==> src/rtl/ipf_pkg.sv <==
`default_nettype none
// ============================================================================
// Module   : ipf_pkg
// Purpose  : Shared definitions for the IPF LCU feeder. Holds the image
//            geometry, the feeder FSM state encoding, the bit layout of a
//            parameter-memory word and the unpacked parameter bundle.
// Ports    : none (package)
// Revision : 1.0 - initial release
// ============================================================================
package ipf_pkg;

  // Image geometry: square image tiled by square LCUs
  localparam int IMG_W   = 128;
  localparam int LCU_W   = 16;
  localparam int N_LCU_X = IMG_W / LCU_W;

  // Feeder FSM state encoding
  localparam logic [2:0] S_IDLE   = 3'd0;
  localparam logic [2:0] S_PLOAD  = 3'd1;
  localparam logic [2:0] S_PCAP   = 3'd2;
  localparam logic [2:0] S_STREAM = 3'd3;
  localparam logic [2:0] S_DONE   = 3'd4;

  // Field offsets inside a 24-bit parameter-memory word
  localparam int PAR_TYPE_LSB = 22;
  localparam int PAR_BAND_LSB = 17;
  localparam int PAR_WO_LSB   = 16;
  localparam int PAR_OFF_LSB  = 0;

  typedef struct packed {
    logic [1:0]  ptype;
    logic [4:0]  band_pos;
    logic        wo_class;
    logic [15:0] offset;
  } ipf_param_t;

  function automatic ipf_param_t unpack_param(input logic [23:0] raw);
    ipf_param_t p;
    p.ptype    = raw[PAR_TYPE_LSB +: 2];
    p.band_pos = raw[PAR_BAND_LSB +: 5];
    p.wo_class = raw[PAR_WO_LSB];
    p.offset   = raw[PAR_OFF_LSB +: 16];
    return p;
  endfunction

endpackage
`default_nettype wire

==> src/rtl/ipf_skid1.sv <==
`default_nettype none
// ============================================================================
// Module   : ipf_skid1
// Purpose  : One-entry skid buffer for 8-bit pixel data. A push while empty
//            is visible on the output in the same cycle; if it is not popped
//            it is stored. A stored entry holds until popped. Push and pop
//            together while full replace the entry (pass-through).
// Ports    : clk     - clock, rising edge
//            reset   - asynchronous active-low reset
//            i_push  - new data available on i_data
//            i_data  - data to push
//            i_pop   - consumer takes o_data this cycle when o_valid
//            o_valid - o_data is valid (stored entry or bypassed push)
//            o_data  - oldest available data
//            o_full  - an entry is stored
// Revision : 1.0 - initial release
// ============================================================================
module ipf_skid1 (
  input  logic       clk,
  input  logic       reset,
  input  logic       i_push,
  input  logic [7:0] i_data,
  input  logic       i_pop,
  output logic       o_valid,
  output logic [7:0] o_data,
  output logic       o_full
);

  logic       r_valid;
  logic [7:0] r_data;

  assign o_valid = r_valid | i_push;
  assign o_data  = r_valid ? r_data : i_data;
  assign o_full  = r_valid;

  always_ff @(posedge clk or negedge reset) begin
    if (!reset) begin
      r_valid <= 1'b0;
      r_data  <= 8'd0;
    end else if (r_valid) begin
      if (i_pop) begin
        if (i_push) begin
          r_data <= i_data;
        end else begin
          r_valid <= 1'b0;
        end
      end
    end else if (i_push && !i_pop) begin
      r_valid <= 1'b1;
      r_data  <= i_data;
    end
  end

endmodule
`default_nettype wire

==> src/rtl/ipf_lcu_feeder.sv <==
`default_nettype none
// ============================================================================
// Module   : ipf_lcu_feeder
// Purpose  : Reads a 128x128 8-bit image from pixel memory in LCU order
//            (16x16 blocks, raster within and between LCUs) and streams it to
//            the IPF filter one pixel per cycle, honouring busy back-pressure.
//            Drives the per-LCU filter controls from a 64-entry parameter
//            memory, prefetching the next LCU's entry while streaming.
// Ports    : clk, reset (async active-low), start (1-cycle pulse), busy
//            pix_addr/pix_re/pix_rdata : pixel memory, 1-cycle read latency
//            par_addr/par_re/par_rdata : parameter memory, 1-cycle latency
//            in_en/din                 : pixel stream to the filter
//            ipf_type/ipf_band_pos/ipf_wo_class/ipf_offset, lcu_x/lcu_y,
//            lcu_size                  : controls for the LCU being presented
//            frame_done                : 1-cycle pulse after the last pixel
// Revision : 1.0 - initial release
// ============================================================================
module ipf_lcu_feeder
  import ipf_pkg::*;
(
  input  logic        clk,
  input  logic        reset,
  input  logic        start,
  input  logic        busy,
  output logic [13:0] pix_addr,
  input  logic [7:0]  pix_rdata,
  output logic        pix_re,
  output logic [5:0]  par_addr,
  input  logic [23:0] par_rdata,
  output logic        par_re,
  output logic        in_en,
  output logic [7:0]  din,
  output logic [1:0]  ipf_type,
  output logic [4:0]  ipf_band_pos,
  output logic        ipf_wo_class,
  output logic [15:0] ipf_offset,
  output logic [2:0]  lcu_x,
  output logic [2:0]  lcu_y,
  output logic [1:0]  lcu_size,
  output logic        frame_done
);

  localparam logic [13:0] c_LAST_PIX = 14'(IMG_W * IMG_W - 1);
  localparam logic [5:0]  c_LAST_LCU = 6'(N_LCU_X * N_LCU_X - 1);

  logic [2:0]  r_state;
  logic [2:0]  w_state_nxt;

  logic        w_pload;
  logic        w_pcap;
  logic        w_stream_en;

  // Issue side counts reads sent to pixel memory; output side counts pixels
  // presented to the filter. Bits [13:8] are the LCU index, [7:0] the pixel.
  logic [13:0] r_iss_cnt;
  logic [13:0] r_out_cnt;
  logic        r_iss_done;
  logic        r_ret;

  logic        r_pf_req;
  logic        r_pf_cap;
  logic [5:0]  r_pf_addr;

  ipf_param_t  r_cur;
  ipf_param_t  r_next;
  ipf_param_t  w_ctl;
  logic [5:0]  r_cur_lcu;

  logic        w_issue;
  logic        w_iss_first;
  logic [5:0]  w_iss_lcu;
  logic [5:0]  w_out_lcu;
  logic        w_last_out;
  logic        w_in_en;
  logic        w_swap;
  logic        w_skid_valid;
  logic        w_skid_full;
  logic [7:0]  w_skid_data;

  // --------------------------------------------------------------------------
  // FSM: state register
  // --------------------------------------------------------------------------
  always_ff @(posedge clk or negedge reset) begin
    if (!reset) begin
      r_state <= S_IDLE;
    end else begin
      r_state <= w_state_nxt;
    end
  end

  // FSM: next state
  always_comb begin
    w_state_nxt = r_state;
    case (r_state)
      S_IDLE:   if (start) w_state_nxt = S_PLOAD;
      S_PLOAD:  w_state_nxt = S_PCAP;
      S_PCAP:   w_state_nxt = S_STREAM;
      // Leave only once the final pixel has actually been presented
      S_STREAM: if (w_in_en && w_last_out) w_state_nxt = S_DONE;
      S_DONE:   w_state_nxt = S_IDLE;
      default:  w_state_nxt = S_IDLE;
    endcase
  end

  // FSM: outputs
  always_comb begin
    w_pload     = 1'b0;
    w_pcap      = 1'b0;
    w_stream_en = 1'b0;
    frame_done  = 1'b0;
    case (r_state)
      S_PLOAD:  w_pload = 1'b1;
      // Pixel 0 is issued while LCU 0's parameters are being captured so the
      // first pixel reaches the filter one cycle after the capture.
      S_PCAP: begin
        w_pcap      = 1'b1;
        w_stream_en = 1'b1;
      end
      S_STREAM: w_stream_en = 1'b1;
      S_DONE:   frame_done = 1'b1;
      default:  ;
    endcase
  end

  // --------------------------------------------------------------------------
  // Pixel read issue and addressing
  // --------------------------------------------------------------------------
  assign w_iss_lcu   = r_iss_cnt[13:8];
  assign w_iss_first = (r_iss_cnt[7:0] == 8'd0);

  // A stored skid entry must drain before any new read is issued
  assign w_issue  = w_stream_en & ~busy & ~w_skid_full & ~r_iss_done;
  assign pix_re   = w_issue;
  assign pix_addr = {w_iss_lcu[5:3], r_iss_cnt[7:4], w_iss_lcu[2:0], r_iss_cnt[3:0]};

  always_ff @(posedge clk or negedge reset) begin
    if (!reset) begin
      r_iss_cnt  <= 14'd0;
      r_out_cnt  <= 14'd0;
      r_iss_done <= 1'b0;
      r_ret      <= 1'b0;
      r_pf_req   <= 1'b0;
      r_pf_cap   <= 1'b0;
      r_pf_addr  <= 6'd0;
    end else begin
      if (w_pload) begin
        r_iss_cnt  <= 14'd0;
        r_out_cnt  <= 14'd0;
        r_iss_done <= 1'b0;
      end else begin
        if (w_issue) begin
          r_iss_cnt <= r_iss_cnt + 14'd1;
          if (r_iss_cnt == c_LAST_PIX) r_iss_done <= 1'b1;
        end
        if (w_in_en) r_out_cnt <= r_out_cnt + 14'd1;
      end
      r_ret <= w_issue;
      // Prefetch the next LCU's entry the cycle after its predecessor's
      // pixel 0 is issued; the parameter port is otherwise idle then.
      r_pf_req <= w_issue && w_iss_first && (w_iss_lcu != c_LAST_LCU);
      if (w_issue && w_iss_first) r_pf_addr <= w_iss_lcu + 6'd1;
      r_pf_cap <= r_pf_req;
    end
  end

  assign par_re   = w_pload | r_pf_req;
  assign par_addr = r_pf_req ? r_pf_addr : 6'd0;

  // --------------------------------------------------------------------------
  // Return path: every returned pixel goes through the skid, which bypasses
  // combinationally when the filter is not busy.
  // --------------------------------------------------------------------------
  ipf_skid1 u_skid (
    .clk     (clk),
    .reset   (reset),
    .i_push  (r_ret),
    .i_data  (pix_rdata),
    .i_pop   (~busy),
    .o_valid (w_skid_valid),
    .o_data  (w_skid_data),
    .o_full  (w_skid_full)
  );

  assign w_in_en    = w_skid_valid & ~busy;
  assign w_last_out = (r_out_cnt == c_LAST_PIX);
  assign in_en      = w_in_en;
  assign din        = w_in_en ? w_skid_data : 8'd0;

  // --------------------------------------------------------------------------
  // Per-LCU controls. The presented pixel 0 of LCU k>0 selects the prefetched
  // entry directly so controls change in the same cycle as that pixel; the
  // entry becomes current at the end of that cycle.
  // --------------------------------------------------------------------------
  assign w_out_lcu = r_out_cnt[13:8];
  assign w_swap    = w_in_en && (r_out_cnt[7:0] == 8'd0) && (w_out_lcu != 6'd0);

  always_ff @(posedge clk or negedge reset) begin
    if (!reset) begin
      r_cur     <= '0;
      r_next    <= '0;
      r_cur_lcu <= 6'd0;
    end else begin
      if (w_pcap) begin
        r_cur     <= unpack_param(par_rdata);
        r_cur_lcu <= 6'd0;
      end else if (w_swap) begin
        r_cur     <= r_next;
        r_cur_lcu <= w_out_lcu;
      end
      if (r_pf_cap) r_next <= unpack_param(par_rdata);
    end
  end

  assign w_ctl        = w_swap ? r_next : r_cur;
  assign ipf_type     = w_ctl.ptype;
  assign ipf_band_pos = w_ctl.band_pos;
  assign ipf_wo_class = w_ctl.wo_class;
  assign ipf_offset   = w_ctl.offset;
  assign lcu_x        = w_swap ? w_out_lcu[2:0] : r_cur_lcu[2:0];
  assign lcu_y        = w_swap ? w_out_lcu[5:3] : r_cur_lcu[5:3];
  assign lcu_size     = 2'd0;

endmodule
`default_nettype wire

==> config.mk <==
export PLATFORM = asap7
export DESIGN_NAME = ipf_lcu_feeder
export DESIGN_NICKNAME = d
export VERILOG_FILES = /design/src/rtl/ipf_pkg.sv /design/src/rtl/ipf_skid1.sv /design/src/rtl/ipf_lcu_feeder.sv
export SDC_FILE = /design/constraint.sdc
export NUM_CORES = 1
export LEC_CHECK = 0
export ABC_AREA = 1
export BUFFER_PORTS_ARGS = -buffer_cell BUFx2_ASAP7_75t_R
export CORE_MARGIN = 1
export CORE_UTILIZATION = 35
export CORNER = WC
export DETAILED_ROUTE_END_ITERATION = 16
export PLACE_DENSITY = 0.51
export SETUP_SLACK_MARGIN = 10.0
export SYNTH_ARGS = -nofsm -noshare
export SYNTH_HDL_FRONTEND = slang
export SYNTH_SLANG_ARGS = --single-unit
export TNS_END_PERCENT = 50
==> constraint.sdc <==
# times in ps, capacitances in fF
create_clock -name clk -period 530 [get_ports clk]
set_input_delay 53 -clock clk [delete_from_list [all_inputs] [get_ports clk]]
set_output_delay 53 -clock clk [all_outputs]
set_load 5 [all_outputs]
; Yosys cells after proc, flatten, opt, wreduce, memory -nomap -nowiden
; Index checks and enable logic that the tools add are counted.
[op_classes]
n_addsub = 3
eq_ne = 11
muxes = 31
bitwise = 9
n_reduce_logical = 19
[op_table]
columns = op, count
row1 = $mux 14, 4
row2 = $mux 24, 2
row3 = $mux 8, 6
row4 = $add 14x1->14 const B, 2
row5 = $eq 14x14->1 const B, 2
row6 = $mux 6, 3
row7 = $logic_not 8->1, 2
row8 = $mux 3, 4
row9 = $pmux 3 s4, 1
row10 = $mux 1, 11
row11 = $reduce_bool 2->1, 5
row12 = $ne 2x2->1 const B, 4
row13 = $add 6x1->6 const B, 1
row14 = $eq 3x2->1 const B, 2
row15 = $logic_and 1x1->1, 6
row16 = $ne 6x6->1 const B, 1
row17 = $reduce_bool 6->1, 1
row18 = $and 1x1->1, 4
row19 = $reduce_and 2->1, 2
row20 = $eq 3x1->1 const B, 1
row21 = $eq 3x3->1 const B, 1
row22 = $logic_not 3->1, 1
row23 = $not 1->1, 3
row24 = $reduce_and 3->1, 1
row25 = 2 further kinds, 3
[word_totals]
regBits = 104
out_inout_bits = 64
elab_cells = 92

; Longest topological paths before layout
; Gate-level depths: netlist of run 1.
[depth]
ltp_word = 8
depth_mapped = 10

; Cells and area by module
; From an unflattened synthesis of run 1, not the netlist that was laid out.
[unflattened]
cells_unflattened = 645
area_unflattened_um2 = 94.333
[modules_own_cells]
columns = module, instances, cells_per_inst, area_each_um2, seq_area_each_um2
row1 = ipf_lcu_feeder, 1, 575, 85.118, 36.013
row2 = ipf_skid1, 1, 70, 9.215, 3.412

; Worst setup path after synthesis of run 1
; OpenSTA, ideal clock, no wires.
[synth_path]
path_type = reg-to-reg
startpoint = register r_state[2]
endpoint = register r_pf_addr[1]
setup_time_ps = 38.0
arrival_time_ps = 435.4
required_time_ps = 492.0
path_slack_ps = 56.5
path_stages_with_launch = 9
n_path_buf = 1
cell_sequence = DFFASRHQNx1 INVx1 NOR2x1 NAND2x1 NOR2x1 NAND3x1 BUFx3 NAND2x1 OAI21x1
[synth_via]
elab_chain_len = 7
[synth_rtl]
columns = item, line_no
row1 = from (decl), ipf_lcu_feeder.sv:46  ; logic [2:0] r_state;
row2 = from (signal assigned), ipf_lcu_feeder.sv:87  ; r_state <= w_state_nxt;
row3 = $eq 3x2->1, ipf_lcu_feeder.sv:111  ; case (r_state)
row4 = $reduce_or 2->1 (no source line) (*), --
row5 = $mux 1 (*), ipf_lcu_feeder.sv:111
row6 = $and 1x1->1 (*) (3 in a row), ipf_lcu_feeder.sv:132  ; assign w_issue = w_stream_en & ~busy & ~w_skid_full & ~r_iss_done;
row7 = net pix_re, ipf_lcu_feeder.sv:27  ; output logic pix_re,
row8 = $logic_and 1x1->1 (*), ipf_lcu_feeder.sv:161  ; if (w_issue && w_iss_first) r_pf_addr <= w_iss_lcu + 6'd1;
row9 = to (signal assigned), ipf_lcu_feeder.sv:161
row10 = to (decl), ipf_lcu_feeder.sv:62  ; logic [5:0] r_pf_addr;
; The timed path passes the listed nets; every way through them passes the cells marked *.
; A chain may end at the register's enable or synchronous reset.

; Worst setup path in the final report of run 1
[layout_path]
startpoint = register r_out_cnt[13]
endpoint = output lcu_y[0]
[layout_via]
elab_chain_len = 3
[layout_rtl]
columns = item, line_no
row1 = from (decl), ipf_lcu_feeder.sv:56  ; logic [13:0] r_out_cnt;
row2 = from (signal assigned), ipf_lcu_feeder.sv:155  ; if (w_in_en) r_out_cnt <= r_out_cnt + 14'd1;
row3 = $reduce_bool 6->1, ipf_lcu_feeder.sv:195  ; assign w_swap = w_in_en && (r_out_cnt[7:0] == 8'd0) && (w_out_lcu != 6'd0);
row4 = $logic_and 1x1->1, ipf_lcu_feeder.sv:195
row5 = $mux 3, ipf_lcu_feeder.sv:220  ; assign lcu_y = w_swap ? w_out_lcu[5:3] : r_cur_lcu[5:3];
row6 = to (decl), ipf_lcu_feeder.sv:38  ; output logic [2:0] lcu_y,
; Every way passes these cells.

==> flow_summary.json, run 1 <==
{
  "violations": "setup timing",
  "fin_area_um2": 111,
  "finalMaxSlewViolations": 0,
  "path_max_fanout": 7,
  "setup_tns_ps": -71.6,
  "drtPass1Iterations": 3,
  "cp_slowest_stage_delay_ps": 114,
  "area_growth_pct": 26.6,
  "ys_warn_count": 1,
  "portBuffers": 97,
  "final_cells": 1041,
  "synth_seq_area_share_pct": 45.1,
  "wl_m2_um": 727,
  "cp-start-kind": "flop",
  "p_sw_share_pct": 44.4,
  "pwr-share-seq_pct": 34.3,
  "yosys-top-cells-area": "DFFASRHQNx1 (45%), NAND2x1 (9.7%), OAI21x1 (8.8%)",
  "ff2ff_path_depth": 7,
  "hold_viol": 0,
  "die_y_um": 17.8,
  "power.switching_uw": 386,
  "io_pins": 100,
  "crit_chain": "BUFx3, NAND2x1, NOR2x1, AOI21x1, NAND2x2, BUFx6f, NAND2x2, AND2x2, BUFx6f",
  "final.min_clock_period_ps": 539,
  "synth_cell_type_count": 28,
  "vias_per_cell": 5.94,
  "ys_ff_latch": 104,
  "drcViolationCount": 0,
  "endpoint_kind": "primary output",
  "clkTransAtPathRegs_ps": 46,
  "power_density_nw_per_um2": 7860,
  "drt_iter0_drc": 98,
  "worst_pin_slew_ps": 225,
  "timing.final.crit_share_pct": 102,
  "post-synth-top-area-cell": "DFFASRHQNx1",
  "gr-usage-all-layers_pct": 6.93,
  "clock_sinks": 104,
  "tritoncts": "built",
  "utilization_pct": 44.8,
  "r2r_start": "r_state[2]",
  "clock.fmax_mhz": 1860,
  "dpl-instance-area_um2": 102,
  "hpwl_um": 1280,
  "p_int_uw": 482,
  "vias": 6187,
  "min-delay-path-class": "in2async",
  "core_area_um2": 247,
  "diodes": 0,
  "synth_area_um2": 87.4,
  "synth_top_area_share_pct": 45.1,
  "clk_latency_ps": 99,
  "h-tree-depth": 3,
  "die_w_um": 17.8,
  "required_ps": 477,
  "syn_avg_cell_area_um2": 0.134,
  "cap_violations": 0,
  "route.m3.wl_um": 928,
  "total_power_uw": 870,
  "nets": 956,
  "dieArea_um2": 317,
  "syn_inst": 651,
  "reg2reg_to": "r_iss_cnt[6]",
  "grt_max_degree": 50,
  "wl_per_cell_um": 1.72,
  "routed_wl_um": 1790,
  "p_clk_share_pct": 11.6,
  "p_leak_nw": 1150,
  "r2r_slack_ps": 75,
  "place.gp.congestion": 0.537,
  "ant_nets": 0,
  "slew_headroom_pct": 29.7,
  "dp.cells": 955,
  "drive_above_1_share_pct": 30.1,
  "clock_path_buffers": 2,
  "cp.arrival_ps": 486,
  "critical_path_class": "reg2out",
  "start_util_pct": 35.4,
  "num_rows": 58,
  "cts_root_buf": "BUFx4",
  "wl_m4_um": 78,
  "setup_viol_count_final": 14,
  "skew_ps": 7.18,
  "grt_pass1_vias": 6059,
  "ir_drop_v": 0.00320,
  "cp_slowest_cell": "DFFASRHQNx1",
  "fin_ws_ps": -8.59,
  "grt_pass1_wl_um": 2910,
  "comb_power_share_pct": 54.0,
  "outcome": "complete, but fails checks",
  "gr-total-overflow": 0,
  "rsz0062_at_grt": "true",
  "cts_buffers": 9
}
[cell usage after synthesis (all sizes together)]
cell / count
AOI211: 2
TIELO: 1
INV: 109
AND2: 21
AND3: 20
BUF: 30
AND4: 3
AOI22: 1
OA21: 38
OA211: 1
NAND2: 99
XOR2: 3
AOI21: 37
XNOR2: 1
OR2: 2
NOR2: 79
DFFASRHQN: 104
OR3: 1
TIEHI: 1
NAND3: 8
NOR3: 4
OAI21: 66
AO21: 20
[cells in the final DEF, fill, tap and decap left out, types with 2 or more instances in the layout]
| cell type | instances |
|---|---|
| AOI21x1 | 37 |
| OR2x2 | 2 |
| AO21x1 | 20 |
| NOR2x1 | 78 |
| BUFx2 | 138 |
| TIEHIx1 | 104 |
| AND2x2 | 18 |
| XOR2x2 | 3 |
| OAI21x1 | 66 |
| NOR3x1 | 4 |
| NAND2x2 | 8 |
| DFFASRHQNx1 | 104 |
| NAND2x1 | 91 |
| NAND3x1 | 8 |
| AOI211x1 | 2 |
| BUFx4 | 10 |
| AND2x4 | 3 |
| BUFx3 | 30 |
| INVx3 | 2 |
| INVx1 | 106 |
| BUFx6f | 16 |
| AND3x1 | 20 |
| INVx2 | 2 |
| TIELOx1 | 2 |
| AND4x1 | 3 |
| OA21x2 | 38 |
[area by class of cell]
class	count	area, um2
Timing Repair Buffer	184	15.2
Tap cell	116	3.38
Fill cell	1316	136
Multi-Input combinational cell	406	41.2
Inverter	109	4.83
Tie cell	106	4.64
Clock inverter	3	0.481
Clock buffer	13	1.44
Sequential cell	104	39.4
[worst max-delay path by stage]
stage / from / endpoint / slack [ps]
finish: r_out_cnt[13] / lcu_y[0] / -9
global route: r_out_cnt[13] / lcu_y[0] / -31
CTS: r_out_cnt[13] / ipf_offset[15] / -10
detailed placement: r_out_cnt[0] / lcu_y[1] / 33
global placement: r_out_cnt[1] / lcu_y[2] / 38
floorplan: r_state[2] / r_pf_addr[1] / 57
[metal layers]
metal	share of wire (%)	global-route usage (%)	vias up
M7	0	0	-
M5	3.3	1.86	0
M4	4.4	1.67	74
M3	52	14.4	200
M2	41	15.8	3458
M1	-	-	2455
M6	0	0	0
[critical path, delay by kind of cell (launching register included)]
family / cells / cell delay [ps]
DFF: 1 / 114
buffers and inverters: 3 / 114
and+or+nand+nor: 5 / 126
AOI/OAI and AO/OA: 1 / 28
[cells by family (layout without fill, tap and decap cells)]
kind of cell	after synthesis	after routing	synth area share (%)
other cells	2	106	0.100
xor+xnor	4	4	0.734
simple gates	237	237	24.9
flops	104	104	45.1
buf+inv	139	309	8.29
compound gates	165	165	20.9
[stage by stage]
stage	hold WS (ps)	setup WS, ps
after floorplan	24.8	56.5
after global placement	90.9	37.8
after detailed placement	91.5	33.4
after CTS	0.267	-10.3
after global routing	0.462	-30.8
final	3.22	-8.59
[state kept, by name (all words and copies together), names as in the netlist]
name	cells
r_pf_cap	1
u_skid.r_data	8
r_pf_req	1
r_cur_lcu	6
r_pf_addr	6
u_skid.o_full	1
r_iss_cnt	14
r_iss_done	1
r_next	24
r_out_cnt	14
r_ret	1
r_state	3
r_cur	24
[what timing repair did]
item,in CTS,in global routing
resized for setup,37,32
setup buffers,20,11
setup endpoints to repair,31,31
hold endpoints to repair,105,2
pin swaps,3,16
hold buffers,35,2
gates cloned,2,0
[power groups by stage]
stage | logic [mW] | clock network [mW] | registers (mW)
after floorplan | 0.374 | 0 | 0.299
after global placement | 0.444 | 0 | 0.305
after detailed placement | 0.447 | 0 | 0.306
after CTS | 0.462 | 0.105 | 0.299
after global routing | 0.496 | 0.110 | 0.303
final | 0.470 | 0.101 | 0.299
No activity file was read; power rests on OpenSTA's default activity.
==> run 2: changes to the inputs <==
BUFFER_PORTS_ARGS = default   (was -buffer_cell BUFx2_ASAP7_75t_R)
CORE_UTILIZATION = 60   (was 35)
DONT_BUFFER_PORTS = 1   (was default)
PLACE_DENSITY = 0.74   (was 0.51)
clock period = 674 ps   (was 530 ps; I/O delays follow)
==> flow_summary.json, run 2 (synthesized netlist as in run 1, its figures left out) <==
{
  "hold_viol": 0,
  "total_power_uw": 650,
  "setup_tns_ps": 0,
  "p_leak_nw": 949,
  "dpl-instance-area_um2": 93.1,
  "cp.arrival_ps": 564,
  "routed_wl_um": 1580,
  "grt_pass1_vias": 5808,
  "multi_input_area_um2": 40.7,
  "seqCellArea_um2": 39.4,
  "cp_slowest_cell": "DFFASRHQNx1",
  "wl_per_cell_um": 1.69,
  "timing.final.crit_share_pct": 93.7,
  "dieArea_um2": 198,
  "power_density_nw_per_um2": 6400,
  "die_w_um": 14.1,
  "drive_above_1_share_pct": 22.7,
  "min-delay-path-class": "in2async",
  "route.m3.wl_um": 811,
  "fin_area_um2": 102,
  "utilization_pct": 71.1,
  "diodes": 0,
  "clk_latency_ps": 100,
  "place.gp.congestion": 0.556,
  "start_util_pct": 61.1,
  "clock_path_buffers": 2,
  "grt_max_degree": 105,
  "io_pins": 100,
  "drcViolationCount": 0,
  "hpwl_um": 1100,
  "crit_chain": "AND2x2, NAND2x1, OAI21x1, BUFx2, OAI21x1, OAI21x1, INVx1",
  "portBuffers": 0,
  "drtPass1Iterations": 4,
  "critical_path_class": "reg2out",
  "path_max_fanout": 24,
  "num-fill-cells": 756,
  "cts_root_buf": "BUFx4",
  "fin_ws_ps": 42.7,
  "endpoint_kind": "primary output",
  "skew_ps": 8.28,
  "vias": 5996,
  "gr-total-overflow": 0,
  "rsz0062_at_grt": "false",
  "cp_slowest_stage_delay_ps": 138,
  "reg_top3": "r_cur (24), r_next (24)",
  "cap_violations": 0,
  "ir_drop_v": 0.00220,
  "tritoncts": "built",
  "area_growth_pct": 16.3,
  "grt_pass1_wl_um": 2620,
  "cp-start-kind": "flop",
  "wl_m4_um": 149,
  "setup_viol_count_final": 0,
  "clkTransAtPathRegs_ps": 45,
  "required_ps": 607,
  "drt_iter0_drc": 79,
  "worst_pin_slew_ps": 231,
  "ant_nets": 0,
  "whs_ps": 6.46,
  "slew_headroom_pct": 27.7,
  "clock_sinks": 104,
  "final.min_clock_period_ps": 631,
  "wl_m2_um": 549,
  "path_buf_inv": 2,
  "final_cell_mix": "INVx1 (106), DFFASRHQNx1 (104), TIEHIx1 (104)",
  "path_common_cell": "OAI21x1",
  "outcome": "complete, no violations",
  "clock.fmax_mhz": 1580,
  "final_cells": 933,
  "core_area_um2": 143,
  "cts_buffers": 9,
  "vias_per_cell": 6.43,
  "die_y_um": 14.1,
  "gr-usage-all-layers_pct": 10.1,
  "num_rows": 44,
  "finalMaxSlewViolations": 0,
  "nets": 876,
  "cpLargestDelayFamily": "buffers and inverters",
  "dp_slack_ps": 72.5,
  "final_common_cell": "INVx1",
  "dp.cells": 824,
  "h-tree-depth": 3
}
run 2: cell count changes in the layout (fill, tap and decap cells not counted), moves of 2 or more:
| cell | previous run | this run |
|---|---|---|
| BUFx2 | 138 | 98 |
| BUFx6f | 16 | 1 |
| NAND2x2 | 8 | 2 |
| BUFx3 | 30 | 2 |
| AND2x4 | 3 | 0 |
| AND2x2 | 18 | 21 |
| NAND2x1 | 91 | 97 |
| INVx4 | 1 | 3 |
run 2: worst reg2reg max path, stage delays in order, from the launching register on:
cell and delay (ps):
DFFASRHQNx1 135, NAND2x1 54, NOR2x1 39, INVx3 79, BUFx5 95, NOR2x1 23
BUFx2 32, AOI21x1 17
run 2: final timing paths:
check                         startpoint               end  slack, ps  depth (start not counted)
hold / removal                     reset        r_next[18]          6                          2
setup / recovery           r_out_cnt[12]   ipf_band_pos[3]         43                          7
min in group clk                   start        r_state[0]         10                          3
max in group asynchronous          reset  u_skid.r_data[1]        587                          2
setup reg to reg              r_state[2]         r_cur[20]        167                          7
hold reg to reg            r_iss_cnt[13]     r_iss_cnt[13]         95                          1
run 2: layout make-up:
| cell class | instances | share of cell area (%) |
|---|---|---|
| clock buffers | 10 | 1.10 |
| multi-input cells | 406 | 40.1 |
| clock inverters | 6 | 0.502 |
| flip-flops and latches | 104 | 38.8 |
| repair buffers | 104 | 7.73 |
| inverters | 109 | 4.75 |
| tie cells | 106 | 4.56 |
| well taps | 88 | 2.52 |
run 2: metal layers:
layer  up-vias  track usage [%]  share of wire, %
M1        2295                -                 -
M2        3281             21.7                35
M3         343             21.5                51
M4          77             3.40               9.4
M5           0             2.96               4.3
M6           0                0                 0
M7           -                0                 0
run 2: power by group:
part | switching (mW) | leakage, nW | total [mW] | internal [mW]
sequential | 0.0388 | 241 | 0.238 | 0.199
combinational | 0.212 | 680 | 0.337 | 0.124
clock | 0.0482 | 27.2 | 0.0757 | 0.0274
total | 0.299 | 949 | 0.650 | 0.351
run 2: repair_timing:
item,in CTS,in global routing
endpoints found under the hold margin,162,0
hold buffers,93,0
setup buffers,0,0
endpoints found under the setup margin,6,6
==> run 3: changes to the inputs <==
CORE_ASPECT_RATIO = 2   (was default)
==> flow_summary.json, run 3 (synthesized netlist as in run 1, its figures left out) <==
{
  "outcome": "complete, no violations",
  "setup_viol_count_final": 0,
  "drt_iter0_drc": 87,
  "grt_max_degree": 105,
  "min-delay-path-class": "in2async",
  "io_pins": 100,
  "clkTransAtPathRegs_ps": 44,
  "h-tree-depth": 3,
  "final_cell_mix": "INVx1 (106), DFFASRHQNx1 (104), TIEHIx1 (104)",
  "hold_viol": 0,
  "tritoncts": "built",
  "ant_nets": 0,
  "whs_ps": 13.8,
  "core_area_um2": 142,
  "nets": 874,
  "rsz0062_at_grt": "true",
  "timing.final.crit_share_pct": 95.3,
  "p_leak_nw": 947,
  "skew_ps": 7.56,
  "num_rows": 62,
  "die_w_um": 10.5,
  "crit_chain": "NAND2x1, INVx1, NAND2x1, AOI21x1, NAND2x2, OAI21x1, INVx1",
  "place.gp.congestion": 0.564,
  "setup_tns_ps": 0,
  "gr-usage-all-layers_pct": 10.5,
  "routed_wl_um": 1690,
  "diodes": 0,
  "wl_per_cell_um": 1.75,
  "utilization_pct": 72.3,
  "reg_top3": "r_cur (24), r_next (24)",
  "critical_path_class": "reg2out",
  "start_util_pct": 61.6,
  "endpoint_kind": "primary output",
  "vias": 5977,
  "power_density_nw_per_um2": 6390,
  "fin_area_um2": 103,
  "drcViolationCount": 0,
  "drtPass1Iterations": 4,
  "grt_pass1_vias": 5885,
  "required_ps": 607,
  "cp_slowest_cell": "DFFASRHQNx1",
  "num-fill-cells": 780,
  "drive_above_1_share_pct": 22.4,
  "dieArea_um2": 201,
  "final_cells": 966,
  "clock.fmax_mhz": 1560,
  "cp_slowest_stage_delay_ps": 123,
  "portBuffers": 0,
  "cts_root_buf": "BUFx4",
  "die_y_um": 19.1,
  "dpl-instance-area_um2": 93.9,
  "final.min_clock_period_ps": 642,
  "dp_slack_ps": 71.8,
  "slew_headroom_pct": 17.1,
  "finalMaxSlewViolations": 0,
  "worst_pin_slew_ps": 265,
  "hpwl_um": 1230,
  "clock_sinks": 104,
  "area_growth_pct": 17.4,
  "cts_buffers": 9,
  "cp.arrival_ps": 575,
  "total_power_uw": 655,
  "final_common_cell": "INVx1",
  "clock_path_buffers": 2,
  "cp-start-kind": "flop",
  "ir_drop_v": 0.00300,
  "cap_violations": 0,
  "path_max_fanout": 30,
  "grt_pass1_wl_um": 2720,
  "fin_ws_ps": 31.6,
  "dp.cells": 858,
  "vias_per_cell": 6.19,
  "clk_latency_ps": 97,
  "gr-total-overflow": 0
}
## run 3: area by class of cell
type,instances,area (um2),area share [%]
clock buffer,14,1.65,1.61
clock inverter,1,0.102,0.0995
inverter,109,4.83,4.70
multi-input combinational,406,40.7,39.7
sequential,104,39.4,38.4
tap,124,3.62,3.52
tie,106,4.64,4.52
timing repair buffer,102,7.64,7.45
## run 3: layer usage
metal	global-route usage, %	routed length, um
M5	3.72	79
M2	19.0	485
M6	0	0
M3	25.2	988
M7	0	0
M4	2.43	134
## run 3: path summary, 6_finish.rpt
kind | slack, ps | cells past startpoint | from | to
hold / removal | 14 | 2 | reset | r_cur_lcu[5]
setup reg to reg | 163 | 7 | r_state[2] | r_cur[19]
min in group clk | 15 | 3 | start | r_state[0]
setup / recovery | 32 | 7 | r_out_cnt[5] | ipf_type[0]
max in group asynchronous | 578 | 2 | reset | u_skid.r_data[3]
hold reg to reg | 95 | 1 | r_out_cnt[1] | r_out_cnt[1]
## run 3: worst max-delay path: cells and delay by family, from the launching register on
family / cells / cell delay, ps
buffers and inverters: 2 / 83
DFF: 1 / 123
AOI/OAI and AO/OA: 2 / 77
and+or+nand+nor: 3 / 182
## run 3: report_power, final
| group | internal, mW | switching [mW] |
|---|---|---|
| combinational | 0.123 | 0.212 |
| clock | 0.0355 | 0.0444 |
| sequential | 0.199 | 0.0399 |
## run 3: timing repair
action                                  CTS  global route
endpoints found under the setup margin    6            20
cloned                                    0             0
setup buffers                             0             0
hold endpoints to repair                162            16
hold buffers                             77            16
